--- config.mk ---
export PLATFORM = asap7
export DESIGN_NAME = ccip_mmio_csr
export DESIGN_NICKNAME = d
export VERILOG_FILES = /design/src/rtl/ccip_mmio_csr.sv
export SDC_FILE = /design/constraint.sdc
export NUM_CORES = 1
export LEC_CHECK = 0
export BUFFER_PORTS_ARGS = -buffer_cell BUFx2_ASAP7_75t_R
export CAP_MARGIN = 20
export CORE_AREA = 1.2 1.2 21.1 25.2
export CORNER = BC
export DETAILED_ROUTE_END_ITERATION = 12
export DIE_AREA = 0 0 22.3 26.4
export GPL_TIMING_DRIVEN = 1
export HOLD_SLACK_MARGIN = 6.0
export PLACE_DENSITY = 0.7
export SETUP_SLACK_MARGIN = 20.0
export SLEW_MARGIN = 20
export SYNTH_ARGS = -nofsm -noshare
export SYNTH_HDL_FRONTEND = slang
export SYNTH_SLANG_ARGS = --single-unit
--- constraint.sdc ---
# times in ps, capacitances in fF
create_clock -name Clk_400 -period 490 [get_ports Clk_400]
set_input_delay 73.5 -clock Clk_400 [delete_from_list [all_inputs] [get_ports Clk_400]]
set_output_delay 73.5 -clock Clk_400 [all_outputs]
set_load 2 [all_outputs]
--- src/rtl/ccip_mmio_csr.sv ---
// ccip_mmio_csr: CCI-P MMIO CSR responder for the AFU clock domain.
// Decodes MMIO requests from Rx c0, holds the DFH/ID/control/status registers,
// and returns read responses on Tx c2 with a fixed two-cycle latency.
//
// Optional build macro: MMIO_CSR_STATS_EN adds RD_COUNT (0x0028), WR_COUNT
// (0x002A) and a counter-clear strobe register (0x002C).
//
// Flattened CCI-P port layouts (only the fields this block uses):
//   cp2af_sRxPort[93]    c0 mmioRdValid
//   cp2af_sRxPort[92]    c0 mmioWrValid
//   cp2af_sRxPort[91:64] c0 hdr: address[15:0] @91:76, length[1:0] @75:74,
//                        rsvd @73, tid[8:0] @72:64
//   cp2af_sRxPort[63:0]  c0 data[63:0]
//   af2cp_sTxC2[73]      mmioRdValid
//   af2cp_sTxC2[72:64]   hdr.tid
//   af2cp_sTxC2[63:0]    data
module ccip_mmio_csr #(
    parameter logic [63:0] AFU_DFH  = 64'h1000_0000_0000_1000,
    parameter logic [63:0] AFU_ID_L = 64'h0,
    parameter logic [63:0] AFU_ID_H = 64'h0
) (
    input  logic        Clk_400,
    input  logic        SoftReset,
    input  logic [93:0] cp2af_sRxPort,
    output logic [73:0] af2cp_sTxC2,
    output logic [63:0] csr_ctl,
    output logic        csr_go,
    input  logic [63:0] csr_status,
    output logic        mmio_err
);

    // 64-bit register index = word address >> 1
    localparam logic [14:0] IDX_DFH     = 15'h0000;
    localparam logic [14:0] IDX_ID_L    = 15'h0001;
    localparam logic [14:0] IDX_ID_H    = 15'h0002;
    localparam logic [14:0] IDX_SCRATCH = 15'h0010;
    localparam logic [14:0] IDX_CTL     = 15'h0011;
    localparam logic [14:0] IDX_STATUS  = 15'h0012;
    localparam logic [14:0] IDX_CYCLES  = 15'h0013;
`ifdef MMIO_CSR_STATS_EN
    localparam logic [14:0] IDX_RD_CNT  = 15'h0014;
    localparam logic [14:0] IDX_WR_CNT  = 15'h0015;
    localparam logic [14:0] IDX_CNT_CLR = 15'h0016;
`endif

    // A 4 B write replaces only the addressed half; an 8 B write replaces all.
    function automatic logic [63:0] merge_wdata(input logic [63:0] old,
                                                input logic [63:0] wdata,
                                                input logic        len8,
                                                input logic        half);
        if (len8)
            return wdata;
        else if (half)
            return {wdata[31:0], old[31:0]};
        else
            return {old[63:32], wdata[31:0]};
    endfunction

    // A 4 B read returns the addressed half in the low word; errors read 0.
    function automatic logic [63:0] shape_rdata(input logic [63:0] sel,
                                                input logic        len8,
                                                input logic        half,
                                                input logic        bad);
        if (bad)
            return 64'h0;
        else if (len8)
            return sel;
        else
            return {32'h0, half ? sel[63:32] : sel[31:0]};
    endfunction

    logic        rd_vld_p0, wr_vld_p0;
    logic [15:0] addr_p0;
    logic [1:0]  len_p0;
    logic [8:0]  tid_p0;
    logic [63:0] wdata_p0;
    logic [14:0] idx_p0;
    logic        len8_p0, bad_p0, rd_acc_p0, wr_en_p0, err_p0;
    logic        unused_rsvd;

    assign rd_vld_p0   = cp2af_sRxPort[93];
    assign wr_vld_p0   = cp2af_sRxPort[92];
    assign addr_p0     = cp2af_sRxPort[91:76];
    assign len_p0      = cp2af_sRxPort[75:74];
    assign unused_rsvd = cp2af_sRxPort[73];
    assign tid_p0      = cp2af_sRxPort[72:64];
    assign wdata_p0    = cp2af_sRxPort[63:0];

    assign idx_p0    = addr_p0[15:1];
    assign len8_p0   = (len_p0 == 2'd1);
    // Lengths above 8 B and misaligned 8 B accesses are protocol errors.
    assign bad_p0    = (len_p0 > 2'd1) || (len8_p0 && addr_p0[0]);
    // A read colliding with a write is dropped; the write still executes.
    assign rd_acc_p0 = rd_vld_p0 && !wr_vld_p0;
    assign wr_en_p0  = wr_vld_p0 && !bad_p0;
    assign err_p0    = ((rd_vld_p0 || wr_vld_p0) && bad_p0) || (rd_vld_p0 && wr_vld_p0);

    logic [63:0] scratch;
    logic [63:0] cycles;
`ifdef MMIO_CSR_STATS_EN
    logic [63:0] rd_count;
    logic [63:0] wr_count;
`endif

    // Register writes, GO pulse, sticky error flag and free-running cycle counter.
    always_ff @(posedge Clk_400) begin
        if (SoftReset) begin
            scratch  <= 64'h0;
            csr_ctl  <= 64'h0;
            csr_go   <= 1'b0;
            mmio_err <= 1'b0;
            cycles   <= 64'h0;
        end else begin
            cycles <= cycles + 64'd1;
            csr_go <= wr_en_p0 && (idx_p0 == IDX_CTL) && !addr_p0[0] && wdata_p0[0];
            if (wr_en_p0 && (idx_p0 == IDX_SCRATCH))
                scratch <= merge_wdata(scratch, wdata_p0, len8_p0, addr_p0[0]);
            if (wr_en_p0 && (idx_p0 == IDX_CTL))
                csr_ctl <= merge_wdata(csr_ctl, wdata_p0, len8_p0, addr_p0[0]) & ~64'd1;
            if (err_p0)
                mmio_err <= 1'b1;
        end
    end

`ifdef MMIO_CSR_STATS_EN
    // Access statistics; a write to the clear register zeroes both counts.
    always_ff @(posedge Clk_400) begin
        if (SoftReset || (wr_en_p0 && (idx_p0 == IDX_CNT_CLR))) begin
            rd_count <= 64'h0;
            wr_count <= 64'h0;
        end else begin
            if (rd_acc_p0)
                rd_count <= rd_count + 64'd1;
            if (wr_en_p0)
                wr_count <= wr_count + 64'd1;
        end
    end
`endif

    logic        vld_p1;
    logic [8:0]  tid_p1;
    logic [14:0] idx_p1;
    logic        half_p1, len8_p1, bad_p1;

    // Read stage 1: capture the accepted request; only the valid bit is reset.
    always_ff @(posedge Clk_400) begin
        if (SoftReset)
            vld_p1 <= 1'b0;
        else
            vld_p1 <= rd_acc_p0;
        tid_p1  <= tid_p0;
        idx_p1  <= idx_p0;
        half_p1 <= addr_p0[0];
        len8_p1 <= len8_p0;
        bad_p1  <= bad_p0;
    end

    logic [63:0] sel_p1;
    logic [63:0] rdata_p1;

    // Register selection; STATUS and CYCLES are sampled in this stage.
    always_comb begin
        sel_p1 = 64'h0;
        case (idx_p1)
            IDX_DFH:     sel_p1 = AFU_DFH;
            IDX_ID_L:    sel_p1 = AFU_ID_L;
            IDX_ID_H:    sel_p1 = AFU_ID_H;
            IDX_SCRATCH: sel_p1 = scratch;
            IDX_CTL:     sel_p1 = csr_ctl;
            IDX_STATUS:  sel_p1 = csr_status;
            IDX_CYCLES:  sel_p1 = cycles;
`ifdef MMIO_CSR_STATS_EN
            IDX_RD_CNT:  sel_p1 = rd_count;
            IDX_WR_CNT:  sel_p1 = wr_count;
`endif
            default:     sel_p1 = 64'h0;
        endcase
    end

    assign rdata_p1 = shape_rdata(sel_p1, len8_p1, half_p1, bad_p1);

    // Read stage 2: registered response; tid and data held at 0 when idle.
    always_ff @(posedge Clk_400) begin
        if (SoftReset || !vld_p1)
            af2cp_sTxC2 <= 74'h0;
        else
            af2cp_sTxC2 <= {1'b1, tid_p1, rdata_p1};
    end

endmodule

==> results of run 1 <==
power by group through the flow:
stage / Clock (mW) / Sequential, mW / Combinational (mW)
floorplan: 0 / 0.943 / 0.0680
global placement: 0 / 0.944 / 0.112
detailed placement: 0 / 0.944 / 0.113
CTS: 0.664 / 0.914 / 0.117
global route: 0.688 / 0.912 / 0.122
finish: 0.661 / 0.913 / 0.118
worst max-delay path: cells and delay by family, from the launching register on:
kind / cells / cell delay, ps
buffers and inverters: 3 / 80
flip-flops: 1 / 36
AND/OR/NAND/NOR: 1 / 113
AO/OA/AOI/OAI: 3 / 69
synthesized netlist by cell type (7+ instances only):
cell | number | area share
OR3x1 | 37 | 0.017
NOR2x1 | 62 | 0.028
AND2x2 | 12 | 0.0054
OR4x1 | 27 | 0.014
OA21x2 | 40 | 0.021
BUFx4f | 10 | 0.0060
OAI21x1 | 33 | 0.020
AND3x1 | 66 | 0.029
OA22x2 | 7 | 0.0052
INVx1 | 190 | 0.042
DFFHQNx1 | 295 | 0.44
OR5x1 | 13 | 0.0077
AO21x1 | 94 | 0.042
OAI22x1 | 32 | 0.024
NAND2x1 | 224 | 0.10
OA211x2 | 149 | 0.089
BUFx3 | 10 | 0.0045
AOI21x1 | 14 | 0.0083
OA222x2 | 30 | 0.027
BUFx2 | 94 | 0.035
OR2x2 | 40 | 0.018
flip-flops by register name (all words and copies together), names as in the netlist, 9 cells and up:
signal	count
tid_p1	9
scratch	64
csr_ctl	63
cycles	64
af2cp_sTxC2	74
idx_p1	15
stage by stage:
step                std cells  hold WS [ps]  power [mW]  setup WS (ps)
CTS                      1930         6.382       1.695          154.6
finish                   1931         17.21       1.691          157.2
floorplan                1504         32.83       1.011          209.0
global route             1931         12.70       1.723          147.2
detailed placement       1880         33.23       1.056          142.4
global placement         1880         33.05       1.056          141.1
kinds of logic (layout without fill, tap and decap cells):
kind of cell,count (synthesis),count (layout),synth area share
xor gates and xnor gates,8,8,0.006551
buffers and inverters,304,555,0.08784
AOI/OAI and AO/OA,408,408,0.2431
and+or+nand+nor,487,487,0.2224
other,1,1,0.0002233
adders and majority gates,1,1,0.0006700
DFF,295,295,0.4392
per-layer routing:
layer | routed length (microns) | track usage | vias to the layer above | share of wire
M1 | - | - | 5604 | -
M2 | 2063 | 0.2497 | 8072 | 0.38
M3 | 2528 | 0.2090 | 1028 | 0.47
M4 | 565 | 0.02595 | 192 | 0.10
M5 | 272 | 0.03381 | 2 | 0.050
M6 | 0 | 0 | 0 | 0
M7 | 0 | 0 | - | 0
worst max path at each step:
stage	startpoint	slack [ps]	cells after the start	to
6_report	idx_p1[0]	157	7	af2cp_sTxC2[11]
5_1_grt	idx_p1[0]	147	7	af2cp_sTxC2[11]
4_1_cts	idx_p1[0]	155	7	af2cp_sTxC2[11]
3_5_place_dp	cp2af_sRxPort[76]	142	6	csr_ctl[15]
3_3_place_gp	cp2af_sRxPort[76]	141	6	csr_ctl[16]
2_1_floorplan	cp2af_sRxPort[76]	209	10	scratch[35]
layout make-up:
| class | instances | share of cell area |
|---|---|---|
| tie | 1 | 0.0001957 |
| timing repair buffer | 338 | 0.1124 |
| clock buffer | 23 | 0.02622 |
| clock inverter | 4 | 0.001566 |
| sequential | 295 | 0.3849 |
| tap | 176 | 0.02296 |
| inverter | 190 | 0.03738 |
| multi-input combinational | 904 | 0.4144 |
==> run_results.csv, run 1 <==
group,metric,value,unit
cells_and_area,drive_above_1_share,0.3744,
clock_network,cts_resized,0,
cells_and_area,final_nets,1906,
critical_path,worst_r2r_endpoint,"af2cp_sTxC2[11]",
pwr,p_per_area,7567,mW/mm^2
sta,fmaxAchievable,3005,MHz
place,portBuffers,297,
clock_network,clkTransAtPathRegs,15,ps
sta,max_slew_margin,0.3081,
die,die_x,22.30,microns
place,finalWeightedCongestion,0.5858,
sta,tightestPinTransition,221.4,ps
sta,period_needed,332.8,ps
min_path,holdPathEnd,"vld_p1",
clock_network,clock_path_buffers,3,
sta,hold_violations,0,
logic_synthesis,synth.distinct_cells,33,
pwr,switching_share,0.2325,
min_path,hold_class,"in -> reg",
run,max_cap_viol_count,0,
die,die_height,26.40,microns
clock_network,clk_latency,67,ps
clock_network,cts_sinks,295,
sta,tns,0,ps
clock_network,htreeDepth,1,
grt,track_usage,0.1062,
min_path,min_from,"cp2af_sRxPort[93]",
die,dieArea,588.7,sq um
drt,drc,0,
critical_path,rrSetupSlack,157,ps
critical_path,worstPathCellList,"BUFx3 > INVx1 > BUFx3 > OR5x1 > OA222x2 > OA21x2 > OAI22x1",
cells_and_area,layout_commonest_cell,"BUFx2",
clock_network,cts_buffers,16,
drt,finalWirelength,5.430,mm
clock_network,post-cts-setup-buffers,0,
critical_path,crit_path_end_kind,"flop",
sta,period_share,0.6792,
clock_network,cts_tree,"done",
drt,drt-initial-drc-count,357,
logic_synthesis,async_reset_ff_frac,0,
grt,grt_max_degree,91,
critical_path,reg2reg_depth,7,
cells_and_area,syn_to_final_growth,14.11,%
grt,grt_overflow_total,0,
drt,dr.pass1.iters,4,
critical_path,r2r_start,"idx_p1[0]",
sta,rsz0062_at_grt,"false",
drt,routedWlPerCell,2.812,microns
die,start_util,0.4159,
critical_path,cp.required,539,ps
place,place_area,215.5,sq um
drt,via_per_inst,7.715,
grt,grt_pass1_wl,7.846,mm
logic_synthesis,postSynth.topFlopCell,"DFFHQNx1",
sta,drv_slew,0,
logic_synthesis,syn_area_per_cell,0.1302,sq um
min_path,min_path_cells,2,
drt,routed-via-count,14900,
critical_path,crit_slowest_cell,"OR5x1",
grt,grt_pass1_vias,13360,
pwr,p_seq_frac,0.540,
critical_path,cpMostUsedCell,"BUFx3",
pwr,switchingPower,0.3932,mW
critical_path,max_stage_delay,113,ps
die,fp-row-count,88,
pwr,leakage,140.6,nW
logic_synthesis,syn-num-nets,1664,
cells_and_area,fill_cells,2379,
cells_and_area,num_antenna_cells,0,
sta,fin_skew,7.393,ps
logic_synthesis,synth_seq_cells,295,
cells_and_area,fin_util,0.4746,
clock_network,postCtsHoldBufs,23,
die,core_area,470.9,sq um
cells_and_area,fin_area,223.5,sq um
drt,antenna_left,0,
critical_path,critPathMaxFanout,43,
logic_synthesis,postSynthCellCount,1504,
pwr,internal_power,1.298,mW
critical_path,arrival,382,ps
cells_and_area,ff_latch_area,86.02,sq um
clock_network,cts_root_buffer,"BUFx8",
critical_path,crit_type,"reg -> reg",
place,dp_hpwl,4.048,mm
logic_synthesis,seq_area_frac_synth,0.4392,
logic_synthesis,syn_area,195.9,sq um
pwr,combPwrFrac,0.070,
status,status,"finished, final reports clean",
pwr,clkPwrFrac,0.391,
logic_synthesis,yosysWarnings,1,
cells_and_area,final_cell_mix,"BUFx2, DFFHQNx1, NAND2x1",
die,ios,300,
critical_path,crit_path_start_kind,"flop",
cells_and_area,multi_input_area,92.61,sq um
pwr,ir_drop,3237,uV
sta,setup_viol,0,
(Power assumes the default switching activity.)
==> run 2, diff against run 1 <==
--- a/config.mk
+++ b/config.mk
@@ -5,15 +5,16 @@
 export SDC_FILE = /design/constraint.sdc
 export NUM_CORES = 1
 export LEC_CHECK = 0
+export ABC_AREA = 1
 export BUFFER_PORTS_ARGS = -buffer_cell BUFx2_ASAP7_75t_R
 export CAP_MARGIN = 20
-export CORE_AREA = 1.2 1.2 21.1 25.2
+export CORE_AREA = 1.2 1.2 22.7 27.1
 export CORNER = BC
 export DETAILED_ROUTE_END_ITERATION = 12
-export DIE_AREA = 0 0 22.3 26.4
+export DIE_AREA = 0 0 23.9 28.3
 export GPL_TIMING_DRIVEN = 1
 export HOLD_SLACK_MARGIN = 6.0
-export PLACE_DENSITY = 0.7
+export PLACE_DENSITY = 0.69
 export SETUP_SLACK_MARGIN = 20.0
 export SLEW_MARGIN = 20
 export SYNTH_ARGS = -nofsm -noshare
==> constraint.sdc (replaced) <==
# times in ps, capacitances in fF
create_clock -name Clk_400 -period 320 [get_ports Clk_400]
set_input_delay 48 -clock Clk_400 [delete_from_list [all_inputs] [get_ports Clk_400]]
set_output_delay 48 -clock Clk_400 [all_outputs]
set_load 2 [all_outputs]
==> run_results.csv, run 2 <==
group,metric,value,unit
logic_synthesis,synth_most_common_cell,"INVx1",
clock_network,htreeDepth,1,
pwr,leakage,160.3,nW
grt,track_usage,0.1145,
critical_path,arrival,331,ps
logic_synthesis,postSynthCellCount,1893,
drt,drc,0,
status,status,"finished, final reports clean",
pwr,ir_drop,9017,uV
sta,fmaxAchievable,3666,MHz
clock_network,cts_tree,"done",
logic_synthesis,synth_top_cell_area_share,0.3756,
clock_network,clk_latency,67,ps
pwr,internal_power,2.037,mW
clock_network,clkTransAtPathRegs,15,ps
drt,drt-initial-drc-count,323,
cells_and_area,layout_commonest_cell,"BUFx2",
sta,max_slew_margin,0.2753,
logic_synthesis,yosysWarnings,1,
place,portBuffers,297,
cells_and_area,largest_reg_flops,74,
cells_and_area,syn_to_final_growth,15.76,%
cells_and_area,drive_above_1_share,0.2844,
logic_synthesis,synth_seq_cells,295,
die,ios,300,
clock_network,cts_root_buffer,"BUFx8",
cells_and_area,final-instance-count-excl-fill,2430,
logic_synthesis,syn_area,229.1,sq um
sta,period_share,0.8525,
place,finalWeightedCongestion,0.5969,
critical_path,crit_path_start_kind,"flop",
logic_synthesis,syn_area_per_cell,0.1210,sq um
cells_and_area,multi_input_area,119.1,sq um
grt,grt_pass1_wl,9.558,mm
drt,finalWirelength,6.645,mm
clock_network,cts_resized,0,
clock_network,cts_sinks,295,
critical_path,rrSetupSlack,47,ps
die,fp-row-count,95,
sta,tns,0,ps
die,start_util,0.4165,
cells_and_area,fill_cells,2736,
logic_synthesis,syn-num-nets,2053,
place,dp_cells,2317,
cells_and_area,final_nets,2390,
place,dp_hpwl,5.167,mm
pwr,switchingPower,0.6389,mW
grt,grt_pass1_vias,15980,
critical_path,worstPathCellList,"INVx2 > NAND2x1 > NOR2x2 > INVx2 > NOR2x2 > NAND2x2 > BUFx6f > OAI22x1 > OAI21x1 > AOI21x1",
die,die_x,23.90,microns
min_path,min_path_cells,5,
min_path,holdPathEnd,"af2cp_sTxC2[1]",
sta,rsz0062_at_grt,"false",
drt,routed-via-count,17560,
logic_synthesis,synth.distinct_cells,34,
logic_synthesis,synth.cells.most_frequent,"INVx1, DFFHQNx1, NOR2x1",
sta,fin_skew,7.438,ps
critical_path,r2r_start,"idx_p1[4]",
sta,drv_slew,0,
cells_and_area,final_cell_mix,"BUFx2, INVx1, DFFHQNx1",
clock_network,clock_path_buffers,3,
die,core_area,549.9,sq um
min_path,min_from,"csr_status[1]",
critical_path,cp.required,378,ps
pwr,p_seq_frac,0.522,
clock_network,cts_buffers,16,
cells_and_area,num_antenna_cells,0,
pwr,p_per_area,10090,mW/mm^2
die,dieArea,676.4,sq um
grt,grt_overflow_total,0,
logic_synthesis,async_reset_ff_frac,0,
critical_path,crit_slowest_cell,"DFFHQNx1",
pwr,combPwrFrac,0.082,
logic_synthesis,seq_area_frac_synth,0.3756,
drt,via_per_inst,7.225,
cells_and_area,ff_latch_area,86.02,sq um
min_path,hold_class,"in -> reg",
critical_path,crit_type,"reg -> reg",
critical_path,max_stage_delay,44,ps
pwr,clkPwrFrac,0.396,
critical_path,crit_path_end_kind,"flop",
logic_synthesis,ys_top_cells_by_area,"DFFHQNx1, NOR2x1, NAND2x1, INVx1, AOI21x1",
cells_and_area,reg_top3,"af2cp_sTxC2 x74, cycles x64, scratch x64",
sta,hold_violations,0,
pwr,switching_share,0.2387,
critical_path,reg2reg_depth,10,
logic_synthesis,postSynth.topFlopCell,"DFFHQNx1",
logic_synthesis,yosysTopAreaCell,"DFFHQNx1",
drt,dr.pass1.iters,4,
cells_and_area,top_register,"af2cp_sTxC2",
drt,routedWlPerCell,2.735,microns
sta,setup_viol,0,
critical_path,worst_r2r_endpoint,"af2cp_sTxC2[19]",
grt,grt_max_degree,87,
drt,antenna_left,0,
sta,tightestPinTransition,231.9,ps
sta,period_needed,272.8,ps
die,die_height,28.30,microns
critical_path,critPathMaxFanout,27,
run,max_cap_viol_count,0,
-- run 2: through the flow --
step / setup WS [ps] / hold WS (ps) / total power, mW / cell area, sq um / util
after floorplan: 99.39 / 38.00 / 1.564 / 229.1 / -
after global placement: 56.58 / 40.26 / 1.636 / 252.3 / 0.4588
after detailed placement: 55.29 / 40.61 / 1.637 / 252.3 / 0.4588
after CTS: 57.72 / 6.013 / 2.676 / 265.0 / 0.4819
after global routing: 39.15 / 6.294 / 2.718 / 265.2 / 0.4822
final: 47.21 / 8.998 / 2.676 / 265.2 / 0.4822
-- run 2: how the worst max path moves through the flow --
stage / slack, ps / from / to / depth (start not counted)
global placement: 57 / idx_p1[4] / af2cp_sTxC2[9] / 10
detailed placement: 55 / idx_p1[4] / af2cp_sTxC2[9] / 10
CTS: 58 / idx_p1[4] / af2cp_sTxC2[28] / 12
floorplan: 99 / cycles[0] / cycles[48] / 11
global route: 39 / idx_p1[4] / af2cp_sTxC2[23] / 10
finish: 47 / idx_p1[4] / af2cp_sTxC2[19] / 10
-- run 2: repair_timing --
| item | CTS | global route |
|---|---|---|
| hold buffers | 83 | 2 |
| hold endpoints to repair | 34 | 2 |
| setup buffers | 0 | 0 |
-- run 2: cell families (layout without fill, tap and decap cells) --
group / after synthesis / count (layout) / share of synthesized area
and+or+nand+nor: 717 / 717 / 0.2931
DFF: 295 / 295 / 0.3756
AOI/OAI and AO/OA: 429 / 429 / 0.2246
other: 1 / 1 / 0.0001910
adders and majority gates: 1 / 1 / 0.0005729
xor gates and xnor gates: 1 / 1 / 0.0007638
buffers and inverters: 449 / 796 / 0.1052
-- run 2: power by group through the flow --
stage | sequential (mW) | combinational, mW | clock (mW)
3_3_place_gp | 1.44 | 0.191 | 0
4_1_cts | 1.40 | 0.215 | 1.06
6_report | 1.40 | 0.219 | 1.06
2_1_floorplan | 1.44 | 0.120 | 0
3_5_place_dp | 1.45 | 0.192 | 0
5_1_grt | 1.40 | 0.227 | 1.10
-- run 2: final cells by class --
class | instances | share of cell area
clock buffer | 24 | 0.02375
sequential | 295 | 0.3244
clock inverter | 4 | 0.001320
inverter | 346 | 0.05752
timing repair buffer | 422 | 0.1229
multi-input combinational | 1148 | 0.4490
tap | 190 | 0.02090
tie | 1 | 0.0001650
-- run 2: worst max-delay path: cells and delay by family, from the launching register on --
| kind | cells | cell delay, ps |
|---|---|---|
| AO/OA/AOI/OAI | 3 | 55 |
| buffers and inverters | 3 | 41 |
| AND/OR/NAND/NOR | 4 | 83 |
| flip-flops | 1 | 44 |
-- run 2: metal layers --
layer,track usage,part of all wire,routed length [microns],vias to the layer above
M1,-,-,-,6652
M3,0.2530,0.51,3406,1171
M4,0.02555,0.11,713,208
M7,0,0,0,-
M6,0,0,0,0
M5,0.03106,0.043,287,0
M2,0.2424,0.34,2237,9525
==> run 3, diff against run 2 <==
==> constraint.sdc (replaced) <==
# times in ps, capacitances in fF
create_clock -name Clk_400 -period 287 [get_ports Clk_400]
set_input_delay 43.05 -clock Clk_400 [delete_from_list [all_inputs] [get_ports Clk_400]]
set_output_delay 43.05 -clock Clk_400 [all_outputs]
set_load 2 [all_outputs]
==> run_results.csv, run 3 (synthesis results as in run 2) <==
group,metric,value,unit
critical_path,crit_path_start,"idx_p1[4]",
sta,period_needed,250.0,ps
critical_path,critPathMaxFanout,8,
run,max_cap_viol_count,0,
die,ios,300,
drt,drc,0,
critical_path,max_stage_delay,44,ps
sta,hold_violations,0,
die,fp-row-count,95,
pwr,leakage,163.4,nW
status,status,"finished, final reports clean",
critical_path,crit_type,"reg -> reg",
clock_network,cts_root_buffer,"BUFx8",
critical_path,crit_path_start_kind,"flop",
sta,setup_viol,0,
drt,dr.pass1.iters,4,
sta,drv_slew,0,
clock_network,clock_path_buffers,3,
cells_and_area,largest_reg_flops,74,
cells_and_area,final-instance-count-excl-fill,2498,
cells_and_area,top_register,"af2cp_sTxC2",
sta,max_slew_margin,0.5259,
clock_network,clk_latency,68,ps
clock_network,cts_sinks,295,
cells_and_area,fill_cells,2684,
place,dp_hpwl,5.192,mm
cells_and_area,fin_util,0.4917,
pwr,p_per_area,11220,mW/mm^2
critical_path,crit_buf_inv,3,
sta,fin_skew,7.225,ps
grt,grt_max_degree,56,
critical_path,arrival,303,ps
cells_and_area,num_antenna_cells,0,
cells_and_area,layout_commonest_cell,"BUFx2",
drt,routed-via-count,17680,
sta,fmaxAchievable,4000,MHz
cells_and_area,final_nets,2459,
die,dieArea,676.4,sq um
place,portBuffers,297,
die,die_height,28.30,microns
grt,track_usage,0.1150,
grt,grt_pass1_wl,9.611,mm
place,place_area,253.2,sq um
critical_path,crit_path_end_kind,"flop",
sta,tns,0,ps
drt,drt-initial-drc-count,320,
critical_path,crit_slowest_cell,"DFFHQNx1",
clock_network,postCtsHoldBufs,139,
critical_path,cp.required,340,ps
drt,routedWlPerCell,2.662,microns
place,finalWeightedCongestion,0.6126,
cells_and_area,reg_top3,"af2cp_sTxC2 x74, cycles x64, scratch x64",
clock_network,clkTransAtPathRegs,20,ps
cells_and_area,syn_to_final_growth,18.03,%
clock_network,htreeDepth,1,
clock_network,post-cts-setup-buffers,0,
cells_and_area,fin_area,270.4,sq um
cells_and_area,drive_above_1_share,0.3055,
die,start_util,0.4165,
drt,finalWirelength,6.650,mm
sta,rsz0062_at_grt,"false",
pwr,total_power,3.035,mW
critical_path,r2r_start,"idx_p1[4]",
grt,grt_pass1_vias,16380,
clock_network,cts_buffers,16,
sta,period_share,0.8710,
clock_network,cts_tree,"done",
clock_network,cts_resized,0,
die,die_x,23.90,microns
place,dp_cells,2330,
die,core_area,549.9,sq um
grt,grt_overflow_total,0,
pwr,ir_drop,9742,uV
drt,via_per_inst,7.077,
critical_path,cpLargestDelayFamily,"simple AND/OR/NAND/NOR gates",
min_path,min_from,"cp2af_sRxPort[18]",
drt,antenna_left,0,
cells_and_area,final_cell_mix,"BUFx2, INVx1, DFFHQNx1",
min_path,hold_class,"in -> reg",
critical_path,worstPathCellList,"INVx2 > NAND2x1 > NOR2x2 > INVx2 > NOR2x2 > NAND2x2 > BUFx3 > NOR2x2 > NOR2x1 > NAND2x1 > NAND2x1 > AOI21x1",
sta,tightestPinTransition,151.7,ps
## run 3: per-stage QoR
step / worst slack, ps / hold slack (ps)
CTS: 38.13 / 6.081
global placement: 37.62 / 39.48
finish: 37.02 / 8.349
floorplan: 66.39 / 33.85
detailed placement: 36.10 / 40.37
global route: 28.13 / 6.212
## run 3: power by group
part / switching [mW] / total [mW] / internal (mW)
clock: 0.563 / 1.22 / 0.653
sequential: 0.00702 / 1.56 / 1.55
combinational: 0.150 / 0.262 / 0.112
## run 3: metal layers
| layer | vias up | global-route usage | wire [microns] |
|---|---|---|---|
| M1 | 6789 | - | - |
| M7 | - | 0 | 0 |
| M2 | 9487 | 0.2437 | 2240 |
| M4 | 212 | 0.02486 | 702 |
| M6 | 0 | 0 | 0 |
| M5 | 2 | 0.02806 | 258 |
| M3 | 1188 | 0.2570 | 3447 |
## run 3: worst paths after layout
path | endpoint | slack [ps] | cells after the start
hold / removal | scratch[18] | 8 | 4
setup / recovery | af2cp_sTxC2[18] | 37 | 12
setup reg to reg | af2cp_sTxC2[18] | 37 | 12
hold reg to reg | af2cp_sTxC2[72] | 40 | 2
## run 3: cell type report
type	instances	area, sq um	area share
multi-input cells	1148	119.1	0.4404
flip-flops and latches	295	86.02	0.3182
repair buffers	491	37.57	0.1390
inverters	346	15.25	0.05641
clock buffers	23	6.546	0.02421
well taps	190	5.540	0.02049
clock inverters	4	0.3208	0.001186
tie cells	1	0.04374	0.0001618
## run 3: worst reg2reg max path, stage delays in order (launching register included)
cell	delay, ps
DFFHQNx1	44
INVx2	9
NAND2x1	10
NOR2x2	13
INVx2	11
NOR2x2	28
NAND2x2	25
BUFx3	34
NOR2x2	13
NOR2x1	9
NAND2x1	14
NAND2x1	15
AOI21x1	13
